===== config.mk =====
export PLATFORM = asap7
export DESIGN_NAME = mux4_rr_arbiter
export DESIGN_NICKNAME = d
export VERILOG_FILES = /design/src/rtl/mux4_arb_pkg.sv /design/src/rtl/rr_pick4.sv /design/src/rtl/mux4_rr_arbiter.sv
export SDC_FILE = /design/constraint.sdc
export NUM_CORES = 1
export LEC_CHECK = 0
export ABC_AREA = 1
export BUFFER_PORTS_ARGS = -buffer_cell BUFx2_ASAP7_75t_R
export CAP_MARGIN = 25
export CORE_ASPECT_RATIO = 2
export CORE_UTILIZATION = 55
export CORNER = BC
export CTS_BUF_LIST = BUFx16f_ASAP7_75t_R
export CTS_CLUSTER_SIZE = 8
export DETAILED_ROUTE_END_ITERATION = 8
export GPL_TIMING_DRIVEN = 1
export PLACE_DENSITY_LB_ADDON = 0.1
export SYNTH_ARGS = -nofsm -noshare
export SYNTH_HDL_FRONTEND = slang
export SYNTH_SLANG_ARGS = --single-unit
export TNS_END_PERCENT = 30

===== constraint.sdc =====
# times in ps, capacitances in fF
create_clock -name clk -period 340 [get_ports clk]
set_input_delay 51 -clock clk [delete_from_list [all_inputs] [get_ports clk]]
set_output_delay 51 -clock clk [all_outputs]
set_load 1 [all_outputs]

===== src/rtl/mux4_arb_pkg.sv =====
// Shared encodings and widths for the 4-way round-robin mux arbiter.
// Holds the FSM state type, index/count widths and a one-hot helper.
package mux4_arb_pkg;

  localparam int NREQ  = 4;
  localparam int IDX_W = 2;
  localparam int CNT_W = 4;

  typedef enum logic {
    ST_IDLE  = 1'b0,
    ST_GRANT = 1'b1
  } state_t;

  function automatic logic [NREQ-1:0] onehot4(input logic [IDX_W-1:0] idx);
    return 4'b0001 << idx;
  endfunction

endpackage


===== src/rtl/rr_pick4.sv =====
// Combinational round-robin picker: first set req bit scanning from ptr upward
// with wrap. idx is only meaningful when any=1.
module rr_pick4
  import mux4_arb_pkg::*;
(
  input  logic [NREQ-1:0]  req,
  input  logic [IDX_W-1:0] ptr,
  output logic [IDX_W-1:0] idx,
  output logic             any
);

  logic             w_found;
  logic [IDX_W-1:0] w_cand;

  always_comb begin
    idx     = ptr;
    w_found = 1'b0;
    w_cand  = ptr;
    for (int i = 0; i < NREQ; i++) begin
      w_cand = ptr + IDX_W'(i);
      if (!w_found && req[w_cand]) begin
        idx     = w_cand;
        w_found = 1'b1;
      end
    end
  end

  assign any = |req;

endmodule


===== src/rtl/mux4_rr_arbiter.sv =====
// Round-robin arbiter driving the select of a 4-to-1 mux. A grant lasts while its
// request stays up, capped at MAX_HOLD cycles; release re-arbitrates with no gap.
// Handshake: valid=1 means grant/sel name the requester whose mux input is live;
// there is no backpressure, a requester simply holds req until it sees its grant.
module mux4_rr_arbiter
  import mux4_arb_pkg::*;
#(
  parameter int MAX_HOLD = 4
)
(
  input  logic             clk,
  input  logic             reset,
  input  logic [NREQ-1:0]  req,
  output logic [NREQ-1:0]  grant,
  output logic [IDX_W-1:0] sel,
  output logic             valid,
  output state_t           o_dbg_state
);

  localparam logic [CNT_W-1:0] HOLD_LAST = CNT_W'(MAX_HOLD - 1);

  state_t           r_state, w_state_nxt;
  logic [NREQ-1:0]  r_grant, w_grant_nxt;
  logic [IDX_W-1:0] r_sel, w_sel_nxt;
  logic             r_valid, w_valid_nxt;
  logic [IDX_W-1:0] r_ptr, w_ptr_nxt;
  logic [CNT_W-1:0] r_count, w_count_nxt;

  logic             w_release;
  logic [IDX_W-1:0] w_pick_ptr;
  logic [IDX_W-1:0] w_pick_idx;
  logic             w_pick_any;

  // Drop of the held request and hold expiry collapse into one release event,
  // so the pointer advances exactly once.
  assign w_release  = (r_state == ST_GRANT) && (!req[r_sel] || (r_count == HOLD_LAST));
  assign w_pick_ptr = w_release ? r_sel + 2'd1 : r_ptr;

  rr_pick4 u_pick (
    .req (req),
    .ptr (w_pick_ptr),
    .idx (w_pick_idx),
    .any (w_pick_any)
  );

  always_ff @(posedge clk) begin
    if (reset) begin
      r_state <= ST_IDLE;
      r_grant <= '0;
      r_sel   <= '0;
      r_valid <= 1'b0;
      r_ptr   <= '0;
      r_count <= '0;
    end else begin
      r_state <= w_state_nxt;
      r_grant <= w_grant_nxt;
      r_sel   <= w_sel_nxt;
      r_valid <= w_valid_nxt;
      r_ptr   <= w_ptr_nxt;
      r_count <= w_count_nxt;
    end
  end

  always_comb begin
    w_state_nxt = r_state;
    w_grant_nxt = r_grant;
    w_sel_nxt   = r_sel;
    w_valid_nxt = r_valid;
    w_ptr_nxt   = r_ptr;
    w_count_nxt = r_count;
    case (r_state)
      ST_IDLE: begin
        if (w_pick_any) begin
          w_state_nxt = ST_GRANT;
          w_grant_nxt = onehot4(w_pick_idx);
          w_sel_nxt   = w_pick_idx;
          w_valid_nxt = 1'b1;
          w_count_nxt = '0;
        end else begin
          w_grant_nxt = '0;
          w_valid_nxt = 1'b0;
        end
      end
      ST_GRANT: begin
        if (w_release) begin
          w_ptr_nxt = w_pick_ptr;
          if (w_pick_any) begin
            w_grant_nxt = onehot4(w_pick_idx);
            w_sel_nxt   = w_pick_idx;
            w_valid_nxt = 1'b1;
            w_count_nxt = '0;
          end else begin
            w_state_nxt = ST_IDLE;
            w_grant_nxt = '0;
            w_valid_nxt = 1'b0;
            w_count_nxt = '0;
          end
        end else begin
          w_count_nxt = r_count + 4'd1;
        end
      end
      default: begin
        w_state_nxt = ST_IDLE;
        w_grant_nxt = '0;
        w_valid_nxt = 1'b0;
      end
    endcase
  end

  assign grant       = r_grant;
  assign sel         = r_sel;
  assign valid       = r_valid;
  assign o_dbg_state = r_state;

endmodule


==> run_results.csv, run 1 <==
group,metric,value,unit
status,status,"finished, final reports clean",
routing,post_drt_via_cell_ratio,5.19,
die,start_util,56.3,%
clock_network,cts_root_buffer,"BUFx16f",
synth,synth_area_leaders,"DFFHQNx1, AOI21x1, OAI21x1, NAND2x1, NOR2x1",
placed_design,portBuffers,13,
placed_design,placed_area,20.7,um^2
timing,relSlewSlack,81.8,%
finish,insertedDiodeCount,0,
global_route,grt_pass1_vias,1246,
timing,rsz0062_at_grt,"no",
synth,yosys.area.top_type,"DFFHQNx1",
routing,vias,1178,
routing,drc,0,
critical_path,r2r-start,"sel[0]$_SDFFE_PP0P_",
finish,stdcell_count,227,
power_and_ir_drop,power_frac_comb,61.9,%
critical_path,r2r_slack,26,ps
placed_design,place_congestion,0.523,
clock_network,cts_tree,"built",
power_and_ir_drop,p_int,0.293,mW
synth,ys_warn_count,1,
synth,avgSynthCellArea,0.121,um^2
synth,synth_seq_cells,14,
finish,fin_nets,175,
finish,multi_input_area,12.3,um^2
timing,fmax,3180,MHz
timing,finalMaxSlewViolations,0,
timing,final-hold-violation-count,0,
finish,drive_above_1_share,29.3,%
power_and_ir_drop,p_leak,13.1,nW
timing,tightest_slew,58.3,ps
power_and_ir_drop,swShare,45.5,%
die,die_h,10.2,um
critical_path,path_max_fanout,7,
critical_path,path_class,"reg2reg",
global_route,grt_max_degree,9,
synth,yosysSeqAreaShare,22.1,%
timing,fin_worst_skew,0.721,ps
power_and_ir_drop,seqPwrFrac,18.4,%
clock_network,cts_resized,0,
critical_path,arrival,330,ps
clock_network,clkLatencyLatePin,27,ps
min_path,worstHoldStart,"reset",
power_and_ir_drop,power_frac_clock,19.6,%
clock_network,htree_levels,1,
routing,routedWlPerCell,1.24,um
synth,synth_top_area_share,22.1,%
timing,finalCriticalPeriod,314,ps
critical_path,crit_start,"sel[0]$_SDFFE_PP0P_",
die,pin_count,14,
critical_path,required,356,ps
critical_path,cp-start-kind,"register",
clock_network,ctsHoldBuffers,0,
finish,nFillCells,209,
synth,synth_nets,159,
die,dieArea,62.1,um^2
routing,wirelength,282,um
die,core,32.8,um^2
finish,register_area,4.08,um^2
synth,ys.flop_type,"DFFHQNx1",
synth,syn_inst,153,
clock_network,clkTransAtPathRegs,7,ps
placed_design,dpl.hpwl,248,um
timing,setup_viol,0,
clock_network,cts_setup_buffers,0,
die,die_w,6.10,um
power_and_ir_drop,ir_worst_vdd,7.39,mV
min_path,hold_path_class,"in2reg",
finish,finalInstanceArea,21.7,um^2
routing,drtAntennaViolNets,0,
global_route,grt.total_usage,6.21,%
clock_network,cts.sinks,14,
run,drv_cap,0,
clock_network,cts_buffers,3,
global_route,grt-ovfl-total,0,
global_route,grt_pass1_wl,492,um
critical_path,endpoint_kind,"register",
synth,synth_cell_types,30,
power_and_ir_drop,p_sw,0.245,mW
routing,dr.pass1.iters,2,
die,rows,30,
placed_design,placed_cells,224,
clock_network,cts_buffer_depth,2,
synth,synth_async_sr_flop_share,0,%
routing,drt_iter0_drc,23,
timing,setup-tns-final,0,ps
power_and_ir_drop,powerDensity,24800,nW/um^2
timing,post-route-period-util,92.5,%
synth,syn_area,18.5,um^2
finish,area_delta_synth_final,17.5,%
==> flip-flops by register name (all words and copies together) (netlist names) <==
signal       count
o_dbg_state      1
r_ptr            2
sel              2
valid            1
grant            4
r_count          4
==> routing by layer <==
metal	wire, um	vias up	GRT usage, %	part of all wire [%]
M2	99	631	11.2	35
M3	161	27	14.7	57
M7	0	-	0	0
M1	-	509	-	-
M4	11	11	1.78	3.9
M5	10	0	1.92	3.5
M6	0	0	0	0
==> cells in the final DEF (no fill, tap or decap), drive strengths merged, types with 4 or more instances in the layout <==
| master | n |
|---|---|
| INV | 26 |
| NAND2 | 23 |
| NOR2 | 23 |
| AOI21 | 21 |
| BUF | 18 |
| OAI21 | 16 |
| DFFHQN | 14 |
| AND2 | 6 |
| XOR2 | 4 |
| NAND3 | 4 |
==> kinds of logic (layout without fill, tap and decap cells) <==
| group | after synthesis | count (layout) | synth area share, % |
|---|---|---|---|
| AOI/OAI and AO/OA | 42 | 42 | 26.5 |
| DFF | 14 | 14 | 22.1 |
| xor gates and xnor gates | 5 | 5 | 4.42 |
| and+or+nand+nor | 62 | 62 | 35.7 |
| buffers and inverters | 30 | 44 | 11.3 |
==> cell type report <==
type | instances | share of cell area [%]
clock buffer | 3 | 4.44
multi-input combinational | 109 | 56.7
timing repair buffer | 15 | 5.45
tap | 60 | 8.07
inverter | 26 | 6.52
sequential | 14 | 18.8
==> cells in the mapped netlist, types with 3 or more instances <==
cell / number
NAND3x1: 3
NOR2x2: 6
NOR2x1: 17
NAND2x1: 19
DFFHQNx1: 14
INVx1: 19
AOI21x1: 21
INVx2: 4
OAI21x1: 16
AND2x2: 5
XOR2x2: 3
NAND2x2: 4
==> power groups by stage <==
stage          Clock (mW)  Sequential [mW]  Combinational [mW]
3_3_place_gp            0            0.100               0.332
3_5_place_dp            0            0.100               0.334
5_1_grt             0.108           0.0999               0.346
4_1_cts             0.106           0.0992               0.335
2_1_floorplan           0           0.0985               0.305
6_report            0.106           0.0992               0.333
==> through the flow <==
step	util, %	hold slack [ps]	worst slack [ps]	total power, mW
global route	66.1	41.1	15.4	0.554
global placement	63.2	46.7	22.8	0.432
CTS	66.1	41.2	27.6	0.541
floorplan	-	45.0	39.9	0.403
detailed placement	63.2	46.7	22.7	0.435
finish	66.1	40.7	25.7	0.538
==> critical path, stage by stage (launching register included) <==
cell,delay (ps)
DFFHQNx1,37
BUFx6f,19
INVx11,8
NOR2x2,9
NOR2x1,11
OAI21x1,29
NAND3x1,16
NAND2x2,24
XOR2x1,34
NOR2x1,15
OAI21x1,16
NOR2x1,15
AOI21x1,17
OAI21x1,12
AOI21x1,13
NAND2x1,10
AOI21x1,9
==> worst paths after layout <==
path / to / cells past startpoint
worst max-delay path: grant[2]$_SDFFE_PP0P_ / 16
worst min-delay path: grant[1]$_SDFFE_PP0P_ / 2
worst max register to register: grant[2]$_SDFFE_PP0P_ / 16
worst min register to register: r_count[1]$_SDFFE_PP0P_ / 2
No activity file was read; power rests on OpenSTA's default activity.
==> inputs of run 2 (changes only) <==
--- a/config.mk
+++ b/config.mk
@@ -6,7 +6,7 @@
 export NUM_CORES = 1
 export LEC_CHECK = 0
 export ABC_AREA = 1
-export BUFFER_PORTS_ARGS = -buffer_cell BUFx2_ASAP7_75t_R
+export BUFFER_PORTS_ARGS = -buffer_cell BUFx3_ASAP7_75t_R
 export CAP_MARGIN = 25
 export CORE_ASPECT_RATIO = 2
 export CORE_UTILIZATION = 55
==> run_results.csv, run 2 (synthesized netlist as in run 1, its figures left out) <==
group,metric,value,unit
status,status,"finished, final reports clean",
timing,final-hold-violation-count,0,
power_and_ir_drop,power_frac_clock,20.1,%
routing,wirelength,282,um
power_and_ir_drop,p_int,0.298,mW
die,start_util,56.3,%
clock_network,ctsHoldBuffers,0,
placed_design,place_congestion,0.515,
routing,drc,0,
finish,insertedDiodeCount,0,
critical_path,crit_end,"grant[0]$_SDFFE_PP0P_",
clock_network,cts_setup_buffers,0,
placed_design,dpl.hpwl,245,um
run,drv_cap,0,
die,rows,30,
power_and_ir_drop,swShare,45.3,%
placed_design,placed_cells,224,
routing,drtAntennaViolNets,0,
timing,fin_worst_skew,0.783,ps
power_and_ir_drop,seqPwrFrac,18.2,%
min_path,worstHoldStart,"reset",
critical_path,endpoint_kind,"register",
power_and_ir_drop,powerDensity,24900,nW/um^2
timing,setup_viol,0,
timing,fmax,3190,MHz
routing,routedWlPerCell,1.24,um
critical_path,r2r_slack,26,ps
timing,finalMaxSlewViolations,0,
routing,drt_iter0_drc,10,
power_and_ir_drop,ir_worst_vdd,7.13,mV
timing,rsz0062_at_grt,"no",
critical_path,r2r_cells,15,
timing,finalCriticalPeriod,314,ps
finish,area_delta_synth_final,18.8,%
global_route,grt.total_usage,6.40,%
critical_path,arrival,331,ps
finish,most-common-layout-cells,"AOI21x1, INVx1, NAND2x1",
finish,fin_nets,175,
timing,relSlewSlack,82.0,%
die,die_w,6.10,um
clock_network,clkTransAtPathRegs,7,ps
clock_network,cts_resized,0,
critical_path,path_max_fanout,7,
critical_path,cp-start-kind,"register",
clock_network,cts.sinks,14,
finish,drive_above_1_share,29.8,%
power_and_ir_drop,p_sw,0.247,mW
critical_path,path_class,"reg2reg",
min_path,hold_path_class,"in2reg",
power_and_ir_drop,p_leak,13.5,nW
timing,tightest_slew,57.6,ps
clock_network,clkLatencyLatePin,27,ps
critical_path,critPathBufInv,2,
clock_network,htree_levels,1,
power_and_ir_drop,power_frac_comb,61.8,%
placed_design,portBuffers,13,
global_route,grt_max_degree,9,
critical_path,cp.depth,15,
timing,post-route-period-util,92.3,%
global_route,grt_pass1_vias,1242,
global_route,grt_pass1_wl,497,um
critical_path,critPathMaxStageDelay,38,ps
routing,post_drt_via_cell_ratio,5.28,
critical_path,crit_chain,"BUFx6f > INVx11 > NOR2x2 > NOR2x1 > OAI21x1 > NAND3x1 > NAND2x2 > XOR2x1 > NOR2x1 > OAI21x1 > AOI21x1 > XOR2x2 > AND2x2 > OAI21x1 > AOI21x1",
critical_path,timing.rr.end,"grant[0]$_SDFFE_PP0P_",
critical_path,slowest_stage,"DFFHQNx1",
die,core,32.8,um^2
critical_path,critical_path.most_common_cell,"OAI21x1",
clock_network,cts_buffer_depth,2,
timing,setup-tns-final,0,ps
clock_network,cts_buffers,3,
routing,vias,1203,
finish,stdcell_count,228,
clock_network,cts_root_buffer,"BUFx16f",
critical_path,required,357,ps
die,die_h,10.2,um
finish,final_common_cell,"AOI21x1",
critical_path,cp_top_family,"simple AND/OR/NAND/NOR gates",
die,dieArea,62.1,um^2
die,pin_count,14,
clock_network,cts_tree,"built",
critical_path,crit_start,"sel[0]$_SDFFE_PP0P_",
critical_path,r2r-start,"sel[0]$_SDFFE_PP0P_",
routing,dr.pass1.iters,2,
global_route,grt-ovfl-total,0,
run 2: worst min-delay path by stage:
stage	end	depth (start not counted)
after floorplan	r_count[1]$_SDFFE_PP0P_	2
final	grant[1]$_SDFFE_PP0P_	2
after detailed placement	r_count[1]$_SDFFE_PP0P_	2
after global routing	grant[1]$_SDFFE_PP0P_	2
after CTS	grant[1]$_SDFFE_PP0P_	2
after global placement	r_count[1]$_SDFFE_PP0P_	2
run 2: metrics by stage:
stage / hold WS [ps] / worst slack [ps] / instance area, um^2 / utilization (%) / power (mW)
2_1_floorplan: 45.0 / 39.9 / 18.5 / - / 0.403
3_3_place_gp: 46.8 / 26.2 / 20.9 / 63.7 / 0.437
3_5_place_dp: 46.6 / 24.2 / 20.9 / 63.7 / 0.439
4_1_cts: 36.7 / 26.7 / 21.9 / 66.8 / 0.549
5_1_grt: 36.6 / 14.5 / 21.9 / 66.8 / 0.565
6_report: 36.3 / 26.2 / 21.9 / 66.8 / 0.545
run 2: cell type report:
| type | instances | area (um^2) |
|---|---|---|
| Multi-Input combinational cell | 109 | 12.3 |
| Tap cell | 60 | 1.75 |
| Clock inverter | 1 | 0.0583 |
| Clock buffer | 3 | 0.962 |
| Timing Repair Buffer | 15 | 1.37 |
| Inverter | 26 | 1.41 |
| Fill cell | 205 | 10.9 |
| Sequential cell | 14 | 4.08 |
run 2: worst register-to-register path: cells and delay by family, from the launching register on:
kind                   cells  stage delay [ps]
AND/OR/NAND/NOR            6               99
buffers and inverters      2               31
AO/OA/AOI/OAI              5               72
flip-flops                 1               38
XOR/XNOR                   2               64
run 2: layer usage:
metal	up-vias	routed length [um]	global-route usage [%]
M3	33	162	15.1
M5	0	10	2.33
M7	-	0	0
M4	11	14	1.71
M1	510	-	-
M2	649	94	11.4
M6	0	0	0
run 2: power groups by stage:
stage          registers [mW]  clock network (mW)  logic (mW)
2_1_floorplan          0.0985                   0       0.305
3_3_place_gp            0.100                   0       0.337
3_5_place_dp            0.100                   0       0.339
4_1_cts                0.0991               0.110       0.340
5_1_grt                0.0997               0.113       0.352
6_report               0.0990               0.109       0.337
==> inputs of run 3 (changes only) <==
--- a/config.mk
+++ b/config.mk
@@ -8,14 +8,17 @@
 export ABC_AREA = 1
 export BUFFER_PORTS_ARGS = -buffer_cell BUFx3_ASAP7_75t_R
 export CAP_MARGIN = 25
+export CELL_PAD_IN_SITES_DETAIL_PLACEMENT = 0
+export CELL_PAD_IN_SITES_GLOBAL_PLACEMENT = 2
 export CORE_ASPECT_RATIO = 2
-export CORE_UTILIZATION = 55
+export CORE_UTILIZATION = 38
 export CORNER = BC
 export CTS_BUF_LIST = BUFx16f_ASAP7_75t_R
 export CTS_CLUSTER_SIZE = 8
 export DETAILED_ROUTE_END_ITERATION = 8
 export GPL_TIMING_DRIVEN = 1
 export PLACE_DENSITY_LB_ADDON = 0.1
+export SETUP_SLACK_MARGIN = 40.0
 export SYNTH_ARGS = -nofsm -noshare
 export SYNTH_HDL_FRONTEND = slang
 export SYNTH_SLANG_ARGS = --single-unit
==> run_results.csv, run 3 (synthesized netlist as in run 1, its figures left out) <==
group,metric,value,unit
finish,final_common_cell,"BUFx3",
status,status,"finished, final reports clean",
die,start_util,39.1,%
critical_path,crit_chain,"BUFx6f > INVx11 > NOR2x2 > NOR2x1 > OAI21x1 > NAND3x1 > NAND2x2 > XOR2x1 > NOR2x1 > OAI21x1 > NOR2x1 > AOI21x1 > OAI21x1 > AOI21x1 > NAND2x1 > AOI21x1",
routing,drc,0,
global_route,grt_pass1_wl,547,um
placed_design,place_congestion,0.492,
routing,dr.pass1.iters,2,
placed_design,placed_area,21.3,um^2
power_and_ir_drop,p_leak,15.0,nW
clock_network,cts_buffer_depth,2,
clock_network,clkLatencyLatePin,27,ps
finish,insertedDiodeCount,0,
finish,drive_above_1_share,36.6,%
critical_path,cp_top_family,"simple AND/OR/NAND/NOR gates",
critical_path,slowest_stage,"DFFHQNx1",
timing,fmax,3350,MHz
die,dieArea,82.1,um^2
global_route,grt_pass1_vias,1269,
timing,finalMaxSlewViolations,0,
power_and_ir_drop,swShare,43.3,%
timing,fin_worst_skew,0.924,ps
power_and_ir_drop,finalPower,0.600,mW
power_and_ir_drop,ir_worst_vdd,7.00,mV
global_route,grt-ovfl-total,0,
critical_path,r2r_cells,16,
finish,area_delta_synth_final,28.3,%
routing,post_drt_via_cell_ratio,4.87,
critical_path,critPathMaxStageDelay,37,ps
die,core,47.2,um^2
routing,routedWlPerCell,1.25,um
clock_network,ctsHoldBuffers,0,
timing,rsz0062_at_grt,"yes",
timing,tightest_slew,57.4,ps
global_route,grt_max_degree,9,
routing,drtAntennaViolNets,0,
critical_path,cp.depth,16,
min_path,hold_path_class,"in2reg",
timing,setup-tns-final,0,ps
die,pin_count,14,
finish,finalInstanceArea,23.7,um^2
timing,final-hold-violation-count,0,
clock_network,cts.sinks,14,
run,drv_cap,0,
critical_path,path_max_fanout,6,
routing,drt_iter0_drc,7,
finish,most-common-layout-cells,"BUFx3, AOI21x1, NAND2x1",
timing,setup_viol,0,
clock_network,htree_levels,1,
critical_path,required,357,ps
power_and_ir_drop,power_frac_comb,65.4,%
power_and_ir_drop,powerDensity,25300,nW/um^2
critical_path,arrival,315,ps
power_and_ir_drop,p_sw,0.259,mW
timing,fin_hold_ws,35.8,ps
placed_design,portBuffers,13,
finish,fin_nets,190,
placed_design,dpl.hpwl,270,um
critical_path,critPathBufInv,2,
power_and_ir_drop,p_int,0.340,mW
critical_path,path_class,"reg2reg",
min_path,worstHoldPathCells,2,
clock_network,clkTransAtPathRegs,7,ps
routing,wirelength,319,um
die,die_w,6.93,um
power_and_ir_drop,power_frac_clock,18.3,%
critical_path,endpoint_kind,"register",
timing,relSlewSlack,82.1,%
power_and_ir_drop,seqPwrFrac,16.4,%
critical_path,cp-start-kind,"register",
routing,vias,1243,
clock_network,cts_tree,"built",
global_route,grt.total_usage,5.23,%
clock_network,cts_buffers,3,
clock_network,cts_root_buffer,"BUFx16f",
timing,finalCriticalPeriod,298,ps
die,rows,36,
die,die_h,11.9,um
timing,post-route-period-util,87.7,%
## run 3: changes by cell type in the layout (fill, tap and decap cells not counted)
cell,before,now
DFFHQNx1,14,13
INVx1,19,18
INVx2,5,6
DFFHQNx2,0,1
BUFx6f,1,2
BUFx3,14,28
## run 3: what timing repair did
action,CTS,global route
gates resized for setup,2,0
pin swaps,9,9
setup buffers,10,4
setup endpoints to repair,5,5
## run 3: cell type report
class | instances | area (um^2)
multi-input cells | 109 | 12.3
repair buffers | 30 | 2.74
fillers | 283 | 23.6
inverters | 26 | 1.43
well taps | 72 | 2.10
clock inverters | 1 | 0.0583
clock buffers | 3 | 0.962
flip-flops and latches | 14 | 4.10
## run 3: worst reg2reg max path: cells and delay by family (launching register included)
family	cells	stage delay, ps
flops	1	37
simple gates	7	97
xor+xnor	1	33
buf+inv	2	28
compound gates	6	91
## run 3: path summary, 6_finish.rpt
| check | slack, ps | from | to |
|---|---|---|---|
| max | 42 | sel[0]$_SDFFE_PP0P_ | grant[2]$_SDFFE_PP0P_ |
| max reg2reg | 42 | sel[0]$_SDFFE_PP0P_ | grant[2]$_SDFFE_PP0P_ |
| min reg2reg | 47 | r_count[1]$_SDFFE_PP0P_ | r_count[1]$_SDFFE_PP0P_ |
| min | 36 | reset | grant[3]$_SDFFE_PP0P_ |
## run 3: layer usage
metal	wire (um)	global-route usage, %
M7	0	0
M3	185	12.5
M4	12	1.60
M2	110	9.22
M5	11	1.63
M6	0	0
## run 3: power by group through the flow
stage / clock [mW] / sequential, mW / combinational (mW)
CTS: 0.111 / 0.0982 / 0.375
global placement: 0 / 0.0997 / 0.342
finish: 0.110 / 0.0981 / 0.392
global route: 0.113 / 0.0987 / 0.410
detailed placement: 0 / 0.0997 / 0.342
floorplan: 0 / 0.0985 / 0.305
## run 3: per-stage QoR
step	util (%)	instances	worst slack, ps
floorplan	-	153	40.2
global placement	45.2	237	19.9
detailed placement	45.2	237	20.8
CTS	49.4	251	40.8
global route	50.1	255	30.7
finish	50.1	255	41.9
